===== config.mk =====
export PLATFORM = asap7
export DESIGN_NAME = dmaster_chan_arbiter_flat
export DESIGN_NICKNAME = d
export VERILOG_FILES = /design/src/rtl/dmaster_chan_arbiter_pkg.sv /design/src/rtl/dmaster_chan_arbiter_if.sv /design/src/rtl/dmaster_rr_pick.sv /design/src/rtl/dmaster_chan_arbiter.sv /design/src/flat_wrapper.sv
export SDC_FILE = /design/constraint.sdc
export NUM_CORES = 1
export LEC_CHECK = 0
export ABC_AREA = 1
export ABC_CLOCK_PERIOD_IN_PS = 510
export BUFFER_PORTS_ARGS = -buffer_cell BUFx2_ASAP7_75t_R
export CORE_MARGIN = 1
export CORE_UTILIZATION = 41
export CORNER = BC
export DETAILED_ROUTE_END_ITERATION = 8
export PLACE_DENSITY = 0.67
export SYNTH_ARGS = -nofsm -noshare
export SYNTH_HDL_FRONTEND = slang
export SYNTH_SLANG_ARGS = --single-unit

===== constraint.sdc =====
# times in ps, capacitances in fF
create_clock -name clk -period 510 [get_ports clk]
set_input_delay 25.5 -clock clk [delete_from_list [all_inputs] [get_ports clk]]
set_output_delay 25.5 -clock clk [all_outputs]
set_load 5 [all_outputs]

===== src/rtl/dmaster_chan_arbiter_pkg.sv =====
// -----------------------------------------------------------------------------
// dmaster_chan_arbiter_pkg
// Shared definitions for the packet-aware channel arbiter:
//   - arb_state_e : arbiter FSM encoding (IDLE = no grant, LOCKED = packet owner)
//   - NUM_IN_DEF / DATA_W_DEF / CHAN_W_DEF : default parameter values
//   - idx_w()     : width of an input index for a given input count
// -----------------------------------------------------------------------------
package dmaster_chan_arbiter_pkg;

  typedef enum logic [0:0] {
    ST_IDLE   = 1'b0,
    ST_LOCKED = 1'b1
  } arb_state_e;

  localparam int NUM_IN_DEF = 4;
  localparam int DATA_W_DEF = 8;
  localparam int CHAN_W_DEF = 8;

  // At least one bit, even for a degenerate single-input build.
  function automatic int idx_w(input int n);
    return (n > 1) ? $clog2(n) : 1;
  endfunction

endpackage


===== src/rtl/dmaster_chan_arbiter_if.sv =====
// -----------------------------------------------------------------------------
// dmaster_chan_arbiter_if
// Bundle of all streaming signals around the arbiter.
//   in_*   : NUM_IN source streams (valid/ready/data/SOP/EOP), input i data at
//            in_data[i*DATA_W +: DATA_W]
//   out_*  : single merged stream plus out_channel (source index)
//   proto_err : sticky per-input framing error flags
// Modports:
//   slave  : the arbiter side (consumes in_*, produces out_*)
//   master : the environment side (sources + downstream sink)
// -----------------------------------------------------------------------------
interface dmaster_chan_arbiter_if
  import dmaster_chan_arbiter_pkg::*;
#(
  parameter int NUM_IN = NUM_IN_DEF,
  parameter int DATA_W = DATA_W_DEF,
  parameter int CHAN_W = CHAN_W_DEF
) ();

  logic [NUM_IN-1:0]        in_valid;
  logic [NUM_IN-1:0]        in_ready;
  logic [NUM_IN*DATA_W-1:0] in_data;
  logic [NUM_IN-1:0]        in_startofpacket;
  logic [NUM_IN-1:0]        in_endofpacket;

  logic                     out_ready;
  logic                     out_valid;
  logic [DATA_W-1:0]        out_data;
  logic [CHAN_W-1:0]        out_channel;
  logic                     out_startofpacket;
  logic                     out_endofpacket;

  logic [NUM_IN-1:0]        proto_err;

  modport slave (
    input  in_valid, in_data, in_startofpacket, in_endofpacket, out_ready,
    output in_ready, out_valid, out_data, out_channel,
           out_startofpacket, out_endofpacket, proto_err
  );

  modport master (
    output in_valid, in_data, in_startofpacket, in_endofpacket, out_ready,
    input  in_ready, out_valid, out_data, out_channel,
           out_startofpacket, out_endofpacket, proto_err
  );

endinterface


===== src/rtl/dmaster_rr_pick.sv =====
// -----------------------------------------------------------------------------
// dmaster_rr_pick
// Combinational round-robin picker. Scans the request vector starting at
// position ptr and wrapping modulo NUM_IN; the first set request wins.
// Ports:
//   req  [NUM_IN] : request vector
//   ptr  [IDX_W]  : first index to examine (must be < NUM_IN)
//   gnt  [NUM_IN] : one-hot winner (all zero when nothing requests)
//   idx  [IDX_W]  : binary index of the winner (0 when nothing requests)
//   any           : at least one request present
// -----------------------------------------------------------------------------
module dmaster_rr_pick
  import dmaster_chan_arbiter_pkg::*;
#(
  parameter  int NUM_IN = NUM_IN_DEF,
  localparam int IDX_W  = idx_w(NUM_IN)
) (
  input  logic [NUM_IN-1:0] req,
  input  logic [IDX_W-1:0]  ptr,
  output logic [NUM_IN-1:0] gnt,
  output logic [IDX_W-1:0]  idx,
  output logic              any
);

  always_comb begin
    gnt = '0;
    idx = '0;
    any = 1'b0;
    for (int k = 0; k < NUM_IN; k++) begin
      int              pos;
      logic [IDX_W-1:0] pos_w;
      pos   = (int'(ptr) + k) % NUM_IN;
      pos_w = IDX_W'(pos);
      if (!any && req[pos_w]) begin
        any        = 1'b1;
        gnt[pos_w] = 1'b1;
        idx        = pos_w;
      end
    end
  end

endmodule


===== src/rtl/dmaster_chan_arbiter.sv =====
// -----------------------------------------------------------------------------
// dmaster_chan_arbiter
// Packet-aware N:1 stream arbiter. In IDLE it picks the next input offering a
// start-of-packet (round-robin after the last owner) and locks onto it until
// that input's end-of-packet beat is accepted. Accepted beats are registered
// into a single output stage (latency 1) tagged with the source index.
// Beats arriving in IDLE without SOP are drained and flagged; SOP seen on a
// non-first beat of a locked packet is forwarded but flagged.
// Ports:
//   clk   : rising-edge clock
//   reset : synchronous, active-high
//   bus   : dmaster_chan_arbiter_if.slave (all stream signals + proto_err)
// -----------------------------------------------------------------------------
module dmaster_chan_arbiter
  import dmaster_chan_arbiter_pkg::*;
#(
  parameter int NUM_IN = NUM_IN_DEF,
  parameter int DATA_W = DATA_W_DEF,
  parameter int CHAN_W = CHAN_W_DEF
) (
  input logic                   clk,
  input logic                   reset,
  dmaster_chan_arbiter_if.slave bus
);

  localparam int IDX_W = idx_w(NUM_IN);

  // FSM and grant bookkeeping
  arb_state_e        state_q, state_d;
  logic [IDX_W-1:0]  grant_q, grant_d;
  logic [NUM_IN-1:0] grant_oh_q, grant_oh_d;
  logic [IDX_W-1:0]  last_grant_q, last_grant_d;
  logic              first_q, first_d;

  // Output register stage
  logic              out_valid_q, out_valid_d;
  logic [DATA_W-1:0] out_data_q, out_data_d;
  logic [CHAN_W-1:0] out_channel_q, out_channel_d;
  logic              out_sop_q, out_sop_d;
  logic              out_eop_q, out_eop_d;

  logic [NUM_IN-1:0] proto_err_q, proto_err_d;

  // Combinational helpers
  logic [IDX_W-1:0]  rr_ptr;
  logic [NUM_IN-1:0] pick_gnt;
  logic [IDX_W-1:0]  pick_idx;
  logic              pick_any;
  logic [NUM_IN-1:0] in_ready;
  logic              out_free;
  logic              g_valid, g_sop, g_eop;
  logic [DATA_W-1:0] g_data;
  logic              acc;

  // Search starts just after the previous owner so every input gets a turn.
  assign rr_ptr = (last_grant_q == IDX_W'(NUM_IN - 1)) ? '0
                                                       : last_grant_q + IDX_W'(1);

  dmaster_rr_pick #(.NUM_IN(NUM_IN)) u_pick (
    .req (bus.in_valid & bus.in_startofpacket),
    .ptr (rr_ptr),
    .gnt (pick_gnt),
    .idx (pick_idx),
    .any (pick_any)
  );

  // The single output register can take a new beat when empty or draining.
  assign out_free = bus.out_ready || !out_valid_q;

  // Select the granted input's beat.
  always_comb begin
    g_data = '0;
    for (int i = 0; i < NUM_IN; i++) begin
      if (grant_oh_q[i]) g_data = bus.in_data[i*DATA_W +: DATA_W];
    end
  end

  assign g_valid = |(bus.in_valid         & grant_oh_q);
  assign g_sop   = |(bus.in_startofpacket & grant_oh_q);
  assign g_eop   = |(bus.in_endofpacket   & grant_oh_q);

  assign acc = (state_q == ST_LOCKED) && g_valid && |(in_ready & grant_oh_q);

  // FSM state register
  always_ff @(posedge clk) begin
    if (reset) begin
      state_q      <= ST_IDLE;
      grant_q      <= '0;
      grant_oh_q   <= '0;
      last_grant_q <= IDX_W'(NUM_IN - 1);
      first_q      <= 1'b0;
    end else begin
      state_q      <= state_d;
      grant_q      <= grant_d;
      grant_oh_q   <= grant_oh_d;
      last_grant_q <= last_grant_d;
      first_q      <= first_d;
    end
  end

  // FSM next state
  always_comb begin
    state_d      = state_q;
    grant_d      = grant_q;
    grant_oh_d   = grant_oh_q;
    last_grant_d = last_grant_q;
    first_d      = first_q;
    case (state_q)
      ST_IDLE: begin
        if (pick_any) begin
          state_d    = ST_LOCKED;
          grant_d    = pick_idx;
          grant_oh_d = pick_gnt;
          first_d    = 1'b1;
        end
      end
      ST_LOCKED: begin
        if (acc) begin
          first_d = 1'b0;
          if (g_eop) begin
            state_d      = ST_IDLE;
            grant_oh_d   = '0;
            last_grant_d = grant_q;
          end
        end
      end
      default: begin
        state_d    = ST_IDLE;
        grant_oh_d = '0;
      end
    endcase
  end

  // FSM outputs: ready is withheld during reset so nothing is consumed that
  // the reset would then discard. In IDLE, orphan (non-SOP) beats are drained.
  always_comb begin
    in_ready = '0;
    if (!reset) begin
      if (state_q == ST_LOCKED) begin
        in_ready = grant_oh_q & {NUM_IN{out_free}};
      end else begin
        in_ready = bus.in_valid & ~bus.in_startofpacket;
      end
    end
  end

  // Output stage and error flags: next values
  always_comb begin
    out_valid_d   = out_valid_q;
    out_data_d    = out_data_q;
    out_channel_d = out_channel_q;
    out_sop_d     = out_sop_q;
    out_eop_d     = out_eop_q;
    proto_err_d   = proto_err_q;

    if (acc) begin
      out_valid_d   = 1'b1;
      out_data_d    = g_data;
      out_channel_d = CHAN_W'(grant_q);
      out_sop_d     = g_sop;
      out_eop_d     = g_eop;
    end else if (bus.out_ready) begin
      out_valid_d   = 1'b0;
    end

    // Drained orphan beats in IDLE.
    if (state_q == ST_IDLE) begin
      proto_err_d = proto_err_d | (bus.in_valid & in_ready);
    end
    // Restart marker inside an already-open packet.
    if (acc && !first_q && g_sop) begin
      proto_err_d = proto_err_d | grant_oh_q;
    end
  end

  // Output stage and error flags: registers
  always_ff @(posedge clk) begin
    if (reset) begin
      out_valid_q   <= 1'b0;
      out_data_q    <= '0;
      out_channel_q <= '0;
      out_sop_q     <= 1'b0;
      out_eop_q     <= 1'b0;
      proto_err_q   <= '0;
    end else begin
      out_valid_q   <= out_valid_d;
      out_data_q    <= out_data_d;
      out_channel_q <= out_channel_d;
      out_sop_q     <= out_sop_d;
      out_eop_q     <= out_eop_d;
      proto_err_q   <= proto_err_d;
    end
  end

  assign bus.in_ready          = in_ready;
  assign bus.out_valid         = out_valid_q;
  assign bus.out_data          = out_data_q;
  assign bus.out_channel       = out_channel_q;
  assign bus.out_startofpacket = out_sop_q;
  assign bus.out_endofpacket   = out_eop_q;
  assign bus.proto_err         = proto_err_q;

endmodule


===== src/flat_wrapper.sv =====
// flat-port wrapper written by rule: the top's interface ports become plain ports
module dmaster_chan_arbiter_flat import dmaster_chan_arbiter_pkg::*;
#(
  parameter int NUM_IN = NUM_IN_DEF,
  parameter int DATA_W = DATA_W_DEF,
  parameter int CHAN_W = CHAN_W_DEF
)
  (clk, reset, bus_in_valid, bus_in_data, bus_in_startofpacket, bus_in_endofpacket, bus_out_ready, bus_in_ready, bus_out_valid, bus_out_data, bus_out_channel, bus_out_startofpacket, bus_out_endofpacket, bus_proto_err);
  dmaster_chan_arbiter_if #(.NUM_IN(NUM_IN), .DATA_W(DATA_W), .CHAN_W(CHAN_W)) bus_i ();
  input logic clk;
  input logic reset;
  input wire logic [$bits(bus_i.in_valid)-1:0] bus_in_valid;
  input wire logic [$bits(bus_i.in_data)-1:0] bus_in_data;
  input wire logic [$bits(bus_i.in_startofpacket)-1:0] bus_in_startofpacket;
  input wire logic [$bits(bus_i.in_endofpacket)-1:0] bus_in_endofpacket;
  input wire logic [$bits(bus_i.out_ready)-1:0] bus_out_ready;
  output wire logic [$bits(bus_i.in_ready)-1:0] bus_in_ready;
  output wire logic [$bits(bus_i.out_valid)-1:0] bus_out_valid;
  output wire logic [$bits(bus_i.out_data)-1:0] bus_out_data;
  output wire logic [$bits(bus_i.out_channel)-1:0] bus_out_channel;
  output wire logic [$bits(bus_i.out_startofpacket)-1:0] bus_out_startofpacket;
  output wire logic [$bits(bus_i.out_endofpacket)-1:0] bus_out_endofpacket;
  output wire logic [$bits(bus_i.proto_err)-1:0] bus_proto_err;
  assign bus_i.in_valid = bus_in_valid;
  assign bus_i.in_data = bus_in_data;
  assign bus_i.in_startofpacket = bus_in_startofpacket;
  assign bus_i.in_endofpacket = bus_in_endofpacket;
  assign bus_i.out_ready = bus_out_ready;
  assign bus_in_ready = bus_i.in_ready;
  assign bus_out_valid = bus_i.out_valid;
  assign bus_out_data = bus_i.out_data;
  assign bus_out_channel = bus_i.out_channel;
  assign bus_out_startofpacket = bus_i.out_startofpacket;
  assign bus_out_endofpacket = bus_i.out_endofpacket;
  assign bus_proto_err = bus_i.proto_err;
  dmaster_chan_arbiter #(.NUM_IN(NUM_IN), .DATA_W(DATA_W), .CHAN_W(CHAN_W)) u_core (.clk(clk), .reset(reset), .bus(bus_i));
endmodule

# Yosys cells after proc, flatten, opt, wreduce, memory -nomap -nowiden
# Cells that the tools add are included.
# totals
out_inout_bits	27
wordCells	118
inputBits	47
ff_bits	27
# classes
n_mux	50
n_eq_ne	4
bitwise	15
reduce_logical	26
addsub	4
magnitude_cmp	8
# op_table
op	count
$mux 4	11
$and 4x4->4	8
$mux 8	4
$or 4x4->4	5
$mux 1	19
$reduce_or 4->1	4
$lt 2x3->1 const B	4
$logic_and 1x1->1	11
$mux 2	5
$bmux 1 s2	4
$demux 1 s2	4
$ge 2x1->1 const B	4
$pmux 4 s2	1
$reduce_and 3->1	2
$logic_not 1->1	5
$add 2x1->2 const B	2
$add 2x2->2 const B	2
$ne 2x2->1 const B	2
$not 4->4	1
$pmux 1 s2	2
$reduce_and 2->1	2
$eq 2x2->1 const B	1
$ne 2x1->1 const B	1
$reduce_bool 2->1	1
other kinds (2)	2

# Logic depth before layout (Yosys ltp)
# Gate-level depths: netlist of run 1.
# logic_depth
ltp_word	16
ltp_mapped	12
depth_no_buf	11

# Modules after synthesis
# From an unflattened synthesis of run 1, not the netlist that was laid out.
# unflattened
cells_unflattened	301
hier_area_um2	35.604
# by_module_without_submodules
module	seq_area_each_um2	area_each_um2	cells_each	instances
dmaster_chan_arbiter	7.873	26.973	224	1
dmaster_rr_pick	0.000	8.631	77	1

# Worst setup path after synthesis of run 1
# OpenSTA, ideal clock, no wires.
# synth_timing
path_kind	flip-flop to flip-flop
start	register u_core.last_grant_q[1]
end	register u_core.grant_oh_q[2]
setup_slack_ps	306.7
arrival_ps	189.4
period_less_slack_ps	203.3
setup_time_ps	13.9
stages_incl_launch_ff	11
n_path_buf	0
t_required_ps	496.1
path_cell_list	DFFHQNx1 > INVx2 > NAND2x1 > NOR2x1 > NOR2x1 > OAI21x1 > NOR2x2 > NAND2x1 > AOI21x1 > OAI21x1 > AOI21x1
# synth_via
elab_chain_cells	16
elab_cells_between_ends	55
classes_between	add/sub (4); order compare (8); eq/ne (2); mux (27); bitwise (3); reduce/logical (11)
# synth_lines
item	line_no	source
start: declaration	dmaster_chan_arbiter.sv:32	logic [IDX_W-1:0] last_grant_q, last_grant_d;
start signal: assignment	dmaster_chan_arbiter.sv:90	last_grant_q <= IDX_W'(NUM_IN - 1);
start signal: assignment	dmaster_chan_arbiter.sv:96	last_grant_q <= last_grant_d;
$add 2x1->2 or $eq 2x2->1 (tied branches)	dmaster_chan_arbiter.sv:57, dmaster_chan_arbiter.sv:56	
$mux 2 *	dmaster_chan_arbiter.sv:56	assign rr_ptr = (last_grant_q == IDX_W'(NUM_IN - 1)) ? '0
parallel branches: the longest is 14 deep, another holds $lt 2x3->1	--	
end signal: assignment	dmaster_chan_arbiter.sv:95	grant_oh_q <= grant_oh_d;
end: declaration	dmaster_chan_arbiter.sv:31	logic [NUM_IN-1:0] grant_oh_q, grant_oh_d;
# Mark *: on every way between the ends. The select of a mux whose other input is x is not followed.
# A chain may end at the register's enable or synchronous reset.

# Final worst setup path of run 1
# layout_timing
start	register u_core.grant_oh_q[3]
end	register u_core.first_q
# layout_via
elab_chain_cells	8
elab_cells_between_ends	11
classes_between	eq/ne (1); mux (2); bitwise (3); reduce/logical (5)
# layout_lines
item	line_no	source
$and 4x4->4	dmaster_chan_arbiter.sv:140	in_ready = grant_oh_q & {NUM_IN{out_free}};
$mux 4	dmaster_chan_arbiter.sv:139	if (state_q == ST_LOCKED) begin
$mux 4	dmaster_chan_arbiter.sv:138	if (!reset) begin
$and 4x4->4	dmaster_chan_arbiter.sv:82	assign acc = (state_q == ST_LOCKED) && g_valid && |(in_ready & grant_oh_q);
$reduce_or 4->1	dmaster_chan_arbiter.sv:82	
$logic_and 1x1->1 *	dmaster_chan_arbiter.sv:82	
$ne 2x2->1 (no source line) *	--	
$reduce_and 2->1 (no source line) *	--	
end signal: assignment	dmaster_chan_arbiter.sv:97	first_q <= first_d;
end: declaration	dmaster_chan_arbiter.sv:33	logic first_q, first_d;
# Every way passes the cells marked *; elsewhere a longest branch is shown, timed or not.

==> results of run 1 <==
-- worst paths after layout --
check                                   endpoint  slack [ps]  cells past startpoint
max reg2reg          u_core.first_q$_SDFFE_PP0P_         232                     11
min reg2reg  u_core.bus.out_data[6]$_SDFFE_PP0P_          37                      1
min          u_core.bus.out_data[3]$_SDFFE_PP0P_          11                      4
max                  u_core.first_q$_SDFFE_PP0P_         232                     11
-- layer usage --
layer,up-vias,GRT usage,share of wire
M1,1017,-,-
M2,1247,0.162,0.36
M3,167,0.150,0.47
M4,43,0.0207,0.11
M5,0,0.0281,0.060
M6,0,0,0
M7,-,0,0
-- worst register-to-register path, stage by stage (launching register included) --
cell      delay, ps
DFFHQNx1         66
INVx2            38
NAND2x1          25
NOR2x1           11
OAI21x1          15
NOR2x1           11
NOR2x1           11
AOI21x1          15
BUFx12f          21
INVx2            28
AO21x1           18
AND2x2           14
-- kinds of logic (layout without fill, tap and decap cells) --
kind of cell	after synthesis	count (layout)
compound gates	98	98
simple gates	85	85
other cells	1	6
flops	27	27
buf+inv	66	118
-- registers in the layout, summed over array words and instances, names as in the netlist --
| name | cells |
|---|---|
| u_core.bus.out_startofpacket | 1 |
| u_core.grant_q | 2 |
| u_core.grant_oh_q | 4 |
| u_core.last_grant_q | 2 |
| u_core.bus.out_valid | 1 |
| u_core.bus.out_endofpacket | 1 |
| u_core.bus.proto_err | 4 |
| u_core.first_q | 1 |
| u_core.bus.out_data | 8 |
| u_core.state_q | 1 |
| u_core.bus.out_channel | 2 |
-- final cells by class --
| cell class | count | area, µm² | area share |
|---|---|---|---|
| tie | 6 | 0.262 | 0.00697 |
| clock buffer | 4 | 0.452 | 0.0120 |
| multi-input combinational | 183 | 19.9 | 0.528 |
| sequential | 27 | 7.87 | 0.209 |
| inverter | 46 | 2.16 | 0.0573 |
| tap | 64 | 1.87 | 0.0496 |
| timing repair buffer | 68 | 5.15 | 0.137 |
-- power by group --
| group | switching, mW | internal, mW |
|---|---|---|
| clock | 0.0244 | 0.0214 |
| combinational | 0.0382 | 0.0265 |
| sequential | 0.00483 | 0.0839 |
| total | 0.0674 | 0.132 |
-- cells in the final DEF, fill, tap and decap left out, types with 2 or more instances in the layout --
cell type  synthesis  final
AO221x1            8      8
BUFx2             13     70
AOI221x1           2      2
AOI22x1            8      8
DFFHQNx1          27     27
AND2x2             2      2
NAND3x1           12     12
AO22x1             4      4
INVx1             39     39
AOI21x1           33     33
OAI21x1           13     13
OA21x2            14     14
TIELOx1            1      6
AO21x1            15     15
INVx2              6      6
NAND2x1           32     32
NOR2x1            36     36
==> impl_metrics.toml, run 1 <==
[yosys]
post_synth_num_cell_types = 24
synth-seq-area-share = 0.248
synth_most_common_cell = "INVx1"
synth-compound-area-share = 0.363
synthesis.instances = 277
synth.cell_area_um2 = 31.8
most_area_consuming_cells_after_synthesis = "DFFHQNx1 (25%), AOI21x1 (12%), NOR2x1 (9.9%), NAND2x1 (8.8%), NAND3x1 (6.1%)"
synth_warnings = 1
synth_adder_area_share = 0
async_flop_share = 0
synth_simple_gate_area_share = 0.264
synth-seq-cells = 27
yosys.area.top_type = "DFFHQNx1"
post_synth_xor_area_fraction = 0
synth.cells.most_frequent = "INVx1 (39), NOR2x1 (36), AOI21x1 (33), NAND2x1 (32), DFFHQNx1 (27)"
synth_comb_area_leader = "compound AO/OA/AOI/OAI gates"
avgSynthCellArea_um2 = 0.115
postSynth.topFlopCell = "DFFHQNx1"
netlist.area_leader.share = 0.248

[setup_path]
worstSetupPathType = "flop to flop"
crit_top_cell = "NOR2x1"
slowest_stage = "DFFHQNx1"
critical_path.startpoint_type = "flop"
crit_arrival_ps = 310
worst_path_largest_cell_delay_ps = 66
timing.critical_path.to_type = "flop"
cp.required_ps = 542
worst_r2r_startpoint = "u_core.grant_oh_q[3]$_SDFFE_PP0P_"
path_buf_inv = 3
crit_path_start = "u_core.grant_oh_q[3]$_SDFFE_PP0P_"
timing.critical_path.cells = "INVx2 -> NAND2x1 -> NOR2x1 -> OAI21x1 -> NOR2x1 -> NOR2x1 -> AOI21x1 -> BUFx12f -> INVx2 -> AO21x1 -> AND2x2"
worstPathMaxFanout = 20
cpLargestDelayFamily = "buffers and inverters"

[die]
io_pins = 74
design.die.area_um2 = 117
die_height_um = 10.8
floorplan.initialDensity = 0.420
num_rows = 32
die-width_um = 10.8
core-area_um2 = 75.6

[detailed_routing]
wl_m2_um = 247
post_drt_wl_per_cell_um = 1.72
routed-wl-m3_um = 319
wl_um = 683
drt_iter0_drc = 38
routed-via-count = 2474
remaining_drc_errors = 0
drtAntennaViolNets = 0
detailroute.wirelength.m4_um = 75
viasPerCell = 6.22
detail_route.first_pass.iterations = 4

[cts]
cts.reportedPaths.clkPinSlew_ps = 31
cts_made_buffers = 3
cts_max_level = 1
postCtsSetupRepairBufs = 0
clock_sink_count = 27
cts.path.max_buffers = 2
cts-hold-fix-buffers = 0
clock-root-buffer = "BUFx2"
worst_skew_pair.late_latency_ps = 39
post_cts_resized = 0
tritoncts = "done"

[global_routing]
grt_use_total = 0.0742
grt_pass1_vias = 2443
grt_first_pass_wirelength_um = 1100
grt_max_degree = 24
grt-ovfl-total = 0

[timing]
setup_viol_count_final = 0
rsz0062_at_grt = "no"
totalNegativeSetupSlack_ps = 0
final.setup_skew_ps = 5.49
final-max-slew-violation-count = 0
fmax_ghz = 3.59
measured_slew_at_the_worst_slew_check_pin_ps = 97.5
setup_ws_ps = 232
fin_crit_ps = 278
max-slew-margin-rel = 0.695
worst_hold_slack_ps = 11.2
post-route-period-util = 0.546
hold_viol_final = 0

[placement]
dp.final_hpwl_um = 570
pre_cts_slack_ps = 190
number_of_cells_after_detailed_placement = 393
finalWeightedCongestion = 0.546
placement.cell_area_um2 = 36.9
port_buffers = 67

[worst_hold_path]
hold_class = "input port to flop"
holdCritStartpoint = "bus_in_data[27]"

[final_layout]
utilization = 0.498
stdcell_area_um2 = 37.7
num-nets-final = 382
final-instance-count-excl-fill = 398
final.fill_count = 433
synthToLayoutAreaGrowth_pct = 18.5
drive_above_1_share = 0.287
antenna_cells = 0

[power_and_ir_drop]
power_density_mw_per_mm2 = 5290
static-leakage-power_nw = 21.8
total_power_mw = 0.199
peakVddDrop_mv = 1.31

[job]
max_cap_violations = 0

[status]
status = "complete, no violations"
(Power assumes the default switching activity.)
==> inputs of run 2 (changes only) <==
ABC_CLOCK_PERIOD_IN_PS = 290   (was 510)
clock period = 290 ps   (was 510 ps; I/O delays follow)
==> run 2 against run 1 <==
Wire length up 2.8%. Via count grew 3.0%. Final area up 3.2%. Die area unchanged. Total power rose by 92%. Final cell count rose by 3.8%. Critical endpoint is now u_core.grant_oh_q[2]$_SDFFE_PP0P_.
==> impl_metrics.toml, run 2 (same netlist as run 1, synthesis figures left out) <==
[status]
status = "complete, no violations"

[detailed_routing]
wl_um = 702
remaining_drc_errors = 0
drt_iter0_drc = 52
post_drt_wl_per_cell_um = 1.70
routed-wl-m3_um = 338
detailroute.wirelength.m4_um = 73
routed-via-count = 2548
detail_route.first_pass.iterations = 4
wl_m2_um = 255
viasPerCell = 6.17
drtAntennaViolNets = 0

[timing]
post-route-period-util = 0.865
final.setup_skew_ps = 3.59
rsz0062_at_grt = "no"
fmax_ghz = 3.98
measured_slew_at_the_worst_slew_check_pin_ps = 83.7
final-max-slew-violation-count = 0
totalNegativeSetupSlack_ps = 0
max-slew-margin-rel = 0.738
setup_viol_count_final = 0
hold_viol_final = 0
fin_crit_ps = 251

[power_and_ir_drop]
power_density_mw_per_mm2 = 9830
peakVddDrop_mv = 3.41
static-leakage-power_nw = 22.7

[final_layout]
num-nets-final = 397
antenna_cells = 0
largest_register_ffs = 8
drive_above_1_share = 0.318
synthToLayoutAreaGrowth_pct = 22.3
layout.cells.most_common_list = "BUFx2 (79), INVx1 (39), NOR2x1 (36)"
mostFrequentLayoutCell = "BUFx2"
final-instance-count-excl-fill = 413
final.fill_count = 458

[setup_path]
path_buf_inv = 1
cpLargestDelayFamily = "simple AND/OR/NAND/NOR gates"
worst_path_largest_cell_delay_ps = 77
crit_path_start = "u_core.last_grant_q[0]$_SDFFE_PP1P_"
timing.critical_path.cells = "INVx2 -> NAND2x1 -> NOR2x1 -> NOR2x1 -> OAI21x1 -> NOR2x2 -> NAND2x1 -> AOI21x1 -> OAI21x1 -> AOI21x1"
worstSetupPathType = "flop to flop"
cp.required_ps = 320
critical_path.startpoint_type = "flop"
crit_arrival_ps = 281
timing.critical_path.to_type = "flop"
worstPathMaxFanout = 11
slowest_stage = "DFFHQNx1"
worst_r2r_startpoint = "u_core.last_grant_q[0]$_SDFFE_PP1P_"

[die]
io_pins = 74
core-area_um2 = 75.6
design.die.area_um2 = 117
num_rows = 32
die-width_um = 10.8
floorplan.initialDensity = 0.420
die_height_um = 10.8

[placement]
port_buffers = 67
dp.final_hpwl_um = 569
number_of_cells_after_detailed_placement = 400
finalWeightedCongestion = 0.531

[global_routing]
grt_first_pass_wirelength_um = 1110
grt_pass1_vias = 2479
grt-ovfl-total = 0
grt_max_degree = 23
grt_use_total = 0.0754

[cts]
cts_max_level = 1
tritoncts = "done"
clock_sink_count = 27
cts.reportedPaths.clkPinSlew_ps = 37
cts_made_buffers = 3
clock-root-buffer = "BUFx2"
cts.path.max_buffers = 2
postCtsSetupRepairBufs = 0
worst_skew_pair.late_latency_ps = 39

[job]
max_cap_violations = 0

[worst_hold_path]
holdCritStartpoint = "bus_in_startofpacket[2]"
hold_class = "input port to flop"
[run 2: worst paths after layout]
check | endpoint | slack [ps] | depth (start not counted)
worst min-delay path | u_core.bus.proto_err[2]$_SDFF_PP0_ | 4 | 4
worst min register to register | u_core.bus.out_data[1]$_SDFFE_PP0P_ | 38 | 1
worst max register to register | u_core.grant_oh_q[2]$_SDFFE_PP0P_ | 39 | 10
worst max-delay path | u_core.grant_oh_q[2]$_SDFFE_PP0P_ | 39 | 10
[run 2: power by group]
group / total (mW) / switching [mW] / internal, mW
registers: 0.153 / 0.00516 / 0.148
clock network: 0.107 / 0.0463 / 0.0604
logic: 0.123 / 0.0722 / 0.0505
total: 0.382 / 0.124 / 0.258
[run 2: layout make-up]
class / instances / area [µm²] / area share
inverter: 46 / 2.16 / 0.0555
tie: 6 / 0.262 / 0.00675
sequential: 27 / 7.87 / 0.203
clock buffer: 4 / 0.656 / 0.0169
multi-input combinational: 183 / 19.9 / 0.512
tap: 64 / 1.87 / 0.0480
timing repair buffer: 83 / 6.15 / 0.158
[run 2: timing repair]
item                      in CTS  in global routing
hold buffers                   9                  0
hold endpoints to repair       9                  0
gates resized for setup        0                  0
[run 2: per-layer routing]
| layer | track usage | vias up |
|---|---|---|
| M1 | - | 1047 |
| M2 | 0.165 | 1300 |
| M3 | 0.156 | 155 |
| M4 | 0.0239 | 44 |
| M5 | 0.0204 | 2 |
| M6 | 0 | 0 |
| M7 | 0 | - |
[run 2: worst register-to-register path, stage by stage (launching register included)]
cell	delay, ps
DFFHQNx1	77
INVx2	28
NAND2x1	27
NOR2x1	16
NOR2x1	17
OAI21x1	17
NOR2x2	17
NAND2x1	14
AOI21x1	11
OAI21x1	10
AOI21x1	9
[run 2: stage by stage]
stage	hold slack, ps	power [mW]	worst slack [ps]	area, µm²	util
floorplan	28.2	0.253	86.7	32.0	-
CTS	2.08	0.384	42.0	38.9	0.514
finish	3.63	0.382	39.0	38.9	0.514
global route	2.58	0.392	30.2	38.9	0.514
detailed placement	36.2	0.279	44.8	37.6	0.497
global placement	35.9	0.278	47.5	37.6	0.497
==> inputs of run 3 (changes only) <==
SETUP_SLACK_MARGIN = 50.0   (was default)
==> run 3 against run 2 <==
Wire length rose by 0.28%. Die area did not move. Maximum frequency rose by 7.9%. Clock power barely moved. Non-clock buffer count rose by 3. Critical path depth fell by 1. Via count fell by 0.31%. Critical endpoint is now u_core.first_q$_SDFFE_PP0P_.
==> impl_metrics.toml, run 3 (same netlist as run 1, synthesis figures left out) <==
[detailed_routing]
routed-via-count = 2540
drt_iter0_drc = 33
drtAntennaViolNets = 0
detail_route.first_pass.iterations = 4
wl_m2_um = 262
wl_um = 704
detailroute.wirelength.m4_um = 69
viasPerCell = 6.11
post_drt_wl_per_cell_um = 1.69
remaining_drc_errors = 0
routed-wl-m3_um = 338

[setup_path]
timing.critical_path.to_type = "flop"
cpLargestDelayFamily = "simple AND/OR/NAND/NOR gates"
timing.reg2reg.setup_slack_ps = 57
worstPathMaxFanout = 12
slowest_stage = "DFFHQNx2"
path_buf_inv = 1
worst_path_largest_cell_delay_ps = 62
worstSetupPathType = "flop to flop"
crit_top_cell = "NOR2x1"
timing.critical_path.cells = "NAND2x1 -> NOR2x1 -> OAI21x1 -> NOR2x1 -> NOR2x1 -> AOI21x1 -> INVx2 -> AO21x1 -> AND2x2"
worst-r2r-cell-count = 9
cp.required_ps = 322
crit_arrival_ps = 265
r2r_end = "u_core.first_q$_SDFFE_PP0P_"
worst_r2r_startpoint = "u_core.state_q$_SDFF_PP0_"
critical_path.startpoint_type = "flop"

[global_routing]
grt_use_total = 0.0753
grt_first_pass_wirelength_um = 1110
grt-ovfl-total = 0
grt_pass1_vias = 2475
grt_max_degree = 23

[power_and_ir_drop]
total_power_mw = 0.383
peakVddDrop_mv = 3.43
power_density_mw_per_mm2 = 9760
static-leakage-power_nw = 23.1

[job]
max_cap_violations = 0

[timing]
measured_slew_at_the_worst_slew_check_pin_ps = 78.3
final-max-slew-violation-count = 0
final.setup_skew_ps = 3.31
rsz0062_at_grt = "yes"
worst_hold_slack_ps = 3.61
setup_viol_count_final = 0
fin_crit_ps = 233
max-slew-margin-rel = 0.755
totalNegativeSetupSlack_ps = 0
setup_ws_ps = 57.4
post-route-period-util = 0.802
hold_viol_final = 0
fmax_ghz = 4.30

[cts]
clock_sink_count = 27
clock-root-buffer = "BUFx2"
cts_made_buffers = 3
worst_skew_pair.late_latency_ps = 39
cts_max_level = 1
cts.reportedPaths.clkPinSlew_ps = 37
cts.path.max_buffers = 2
tritoncts = "done"

[die]
die-width_um = 10.8
core-area_um2 = 75.6
design.die.area_um2 = 117
die_height_um = 10.8
num_rows = 32
io_pins = 74
floorplan.initialDensity = 0.420

[worst_hold_path]
holdCritStartpoint = "bus_in_startofpacket[2]"
hold_end = "u_core.bus.proto_err[2]$_SDFF_PP0_"
hold_class = "input port to flop"
timing.hold.worst_path_depth = 4

[placement]
pre_cts_slack_ps = 44.8
finalWeightedCongestion = 0.531
port_buffers = 67
number_of_cells_after_detailed_placement = 400
dp.final_hpwl_um = 569
placement.cell_area_um2 = 37.6

[final_layout]
final-instance-count-excl-fill = 416
largest_register_ffs = 8
drive_above_1_share = 0.332
utilization = 0.519
layout.cells.most_common_list = "BUFx2 (79), INVx1 (38), NOR2x1 (36)"
num-nets-final = 400
stdcell_area_um2 = 39.2
synthToLayoutAreaGrowth_pct = 23.4
antenna_cells = 0
mostFrequentLayoutCell = "BUFx2"

[status]
status = "complete, no violations"
-- run 3: changes by cell type in the layout (fill, tap and decap cells not counted), sizes merged --
cell	previous run	this run
BUF	87	90
-- run 3: worst max-delay path by stage --
stage / start / end / slack [ps] / cells past startpoint
after floorplan: u_core.last_grant_q[1]$_SDFFE_PP1P_ / u_core.grant_oh_q[2]$_SDFFE_PP0P_ / 87 / 10
after global placement: u_core.last_grant_q[0]$_SDFFE_PP1P_ / u_core.grant_oh_q[0]$_SDFFE_PP0P_ / 48 / 8
after detailed placement: u_core.last_grant_q[0]$_SDFFE_PP1P_ / u_core.grant_oh_q[1]$_SDFFE_PP0P_ / 45 / 8
after CTS: u_core.grant_oh_q[0]$_SDFFE_PP0P_ / u_core.bus.out_data[0]$_SDFFE_PP0P_ / 55 / 10
after global routing: u_core.state_q$_SDFF_PP0_ / u_core.first_q$_SDFFE_PP0P_ / 50 / 9
final: u_core.state_q$_SDFF_PP0_ / u_core.first_q$_SDFFE_PP0P_ / 57 / 9
-- run 3: power breakdown --
| part | leakage (nW) | internal [mW] | total [mW] | switching [mW] |
|---|---|---|---|---|
| clock network | 0.587 | 0.0604 | 0.107 | 0.0466 |
| logic | 18.2 | 0.0504 | 0.123 | 0.0721 |
| registers | 4.39 | 0.148 | 0.153 | 0.00524 |
| total | 23.1 | 0.259 | 0.383 | 0.124 |
-- run 3: tightest hold or removal path, stage by stage --
cell and delay [ps]:
BUFx2 13, NOR2x1 12, NOR2x1 9, AOI21x1 7
-- run 3: what timing repair did --
item | in CTS | in global routing
setup endpoints to repair | 6 | 11
setup buffers | 0 | 3
pin swaps | 0 | 1
gates cloned | 0 | 0
gates resized for setup | 2 | 2
hold endpoints to repair | 9 | 0
hold buffers | 9 | 0
-- run 3: cell type report --
type,instances,area (µm²)
multi-input combinational,183,19.9
sequential,27,7.90
fill,455,36.4
tie,6,0.262
clock buffer,4,0.656
inverter,46,2.17
tap,64,1.87
timing repair buffer,86,6.44
-- run 3: routing by layer --
| layer | vias to the layer above | GRT usage | share of wire |
|---|---|---|---|
| M7 | - | 0 | 0 |
| M6 | 0 | 0 | 0 |
| M5 | 0 | 0.0204 | 0.048 |
| M4 | 44 | 0.0239 | 0.098 |
| M3 | 131 | 0.155 | 0.48 |
| M2 | 1312 | 0.166 | 0.37 |
| M1 | 1053 | - | - |
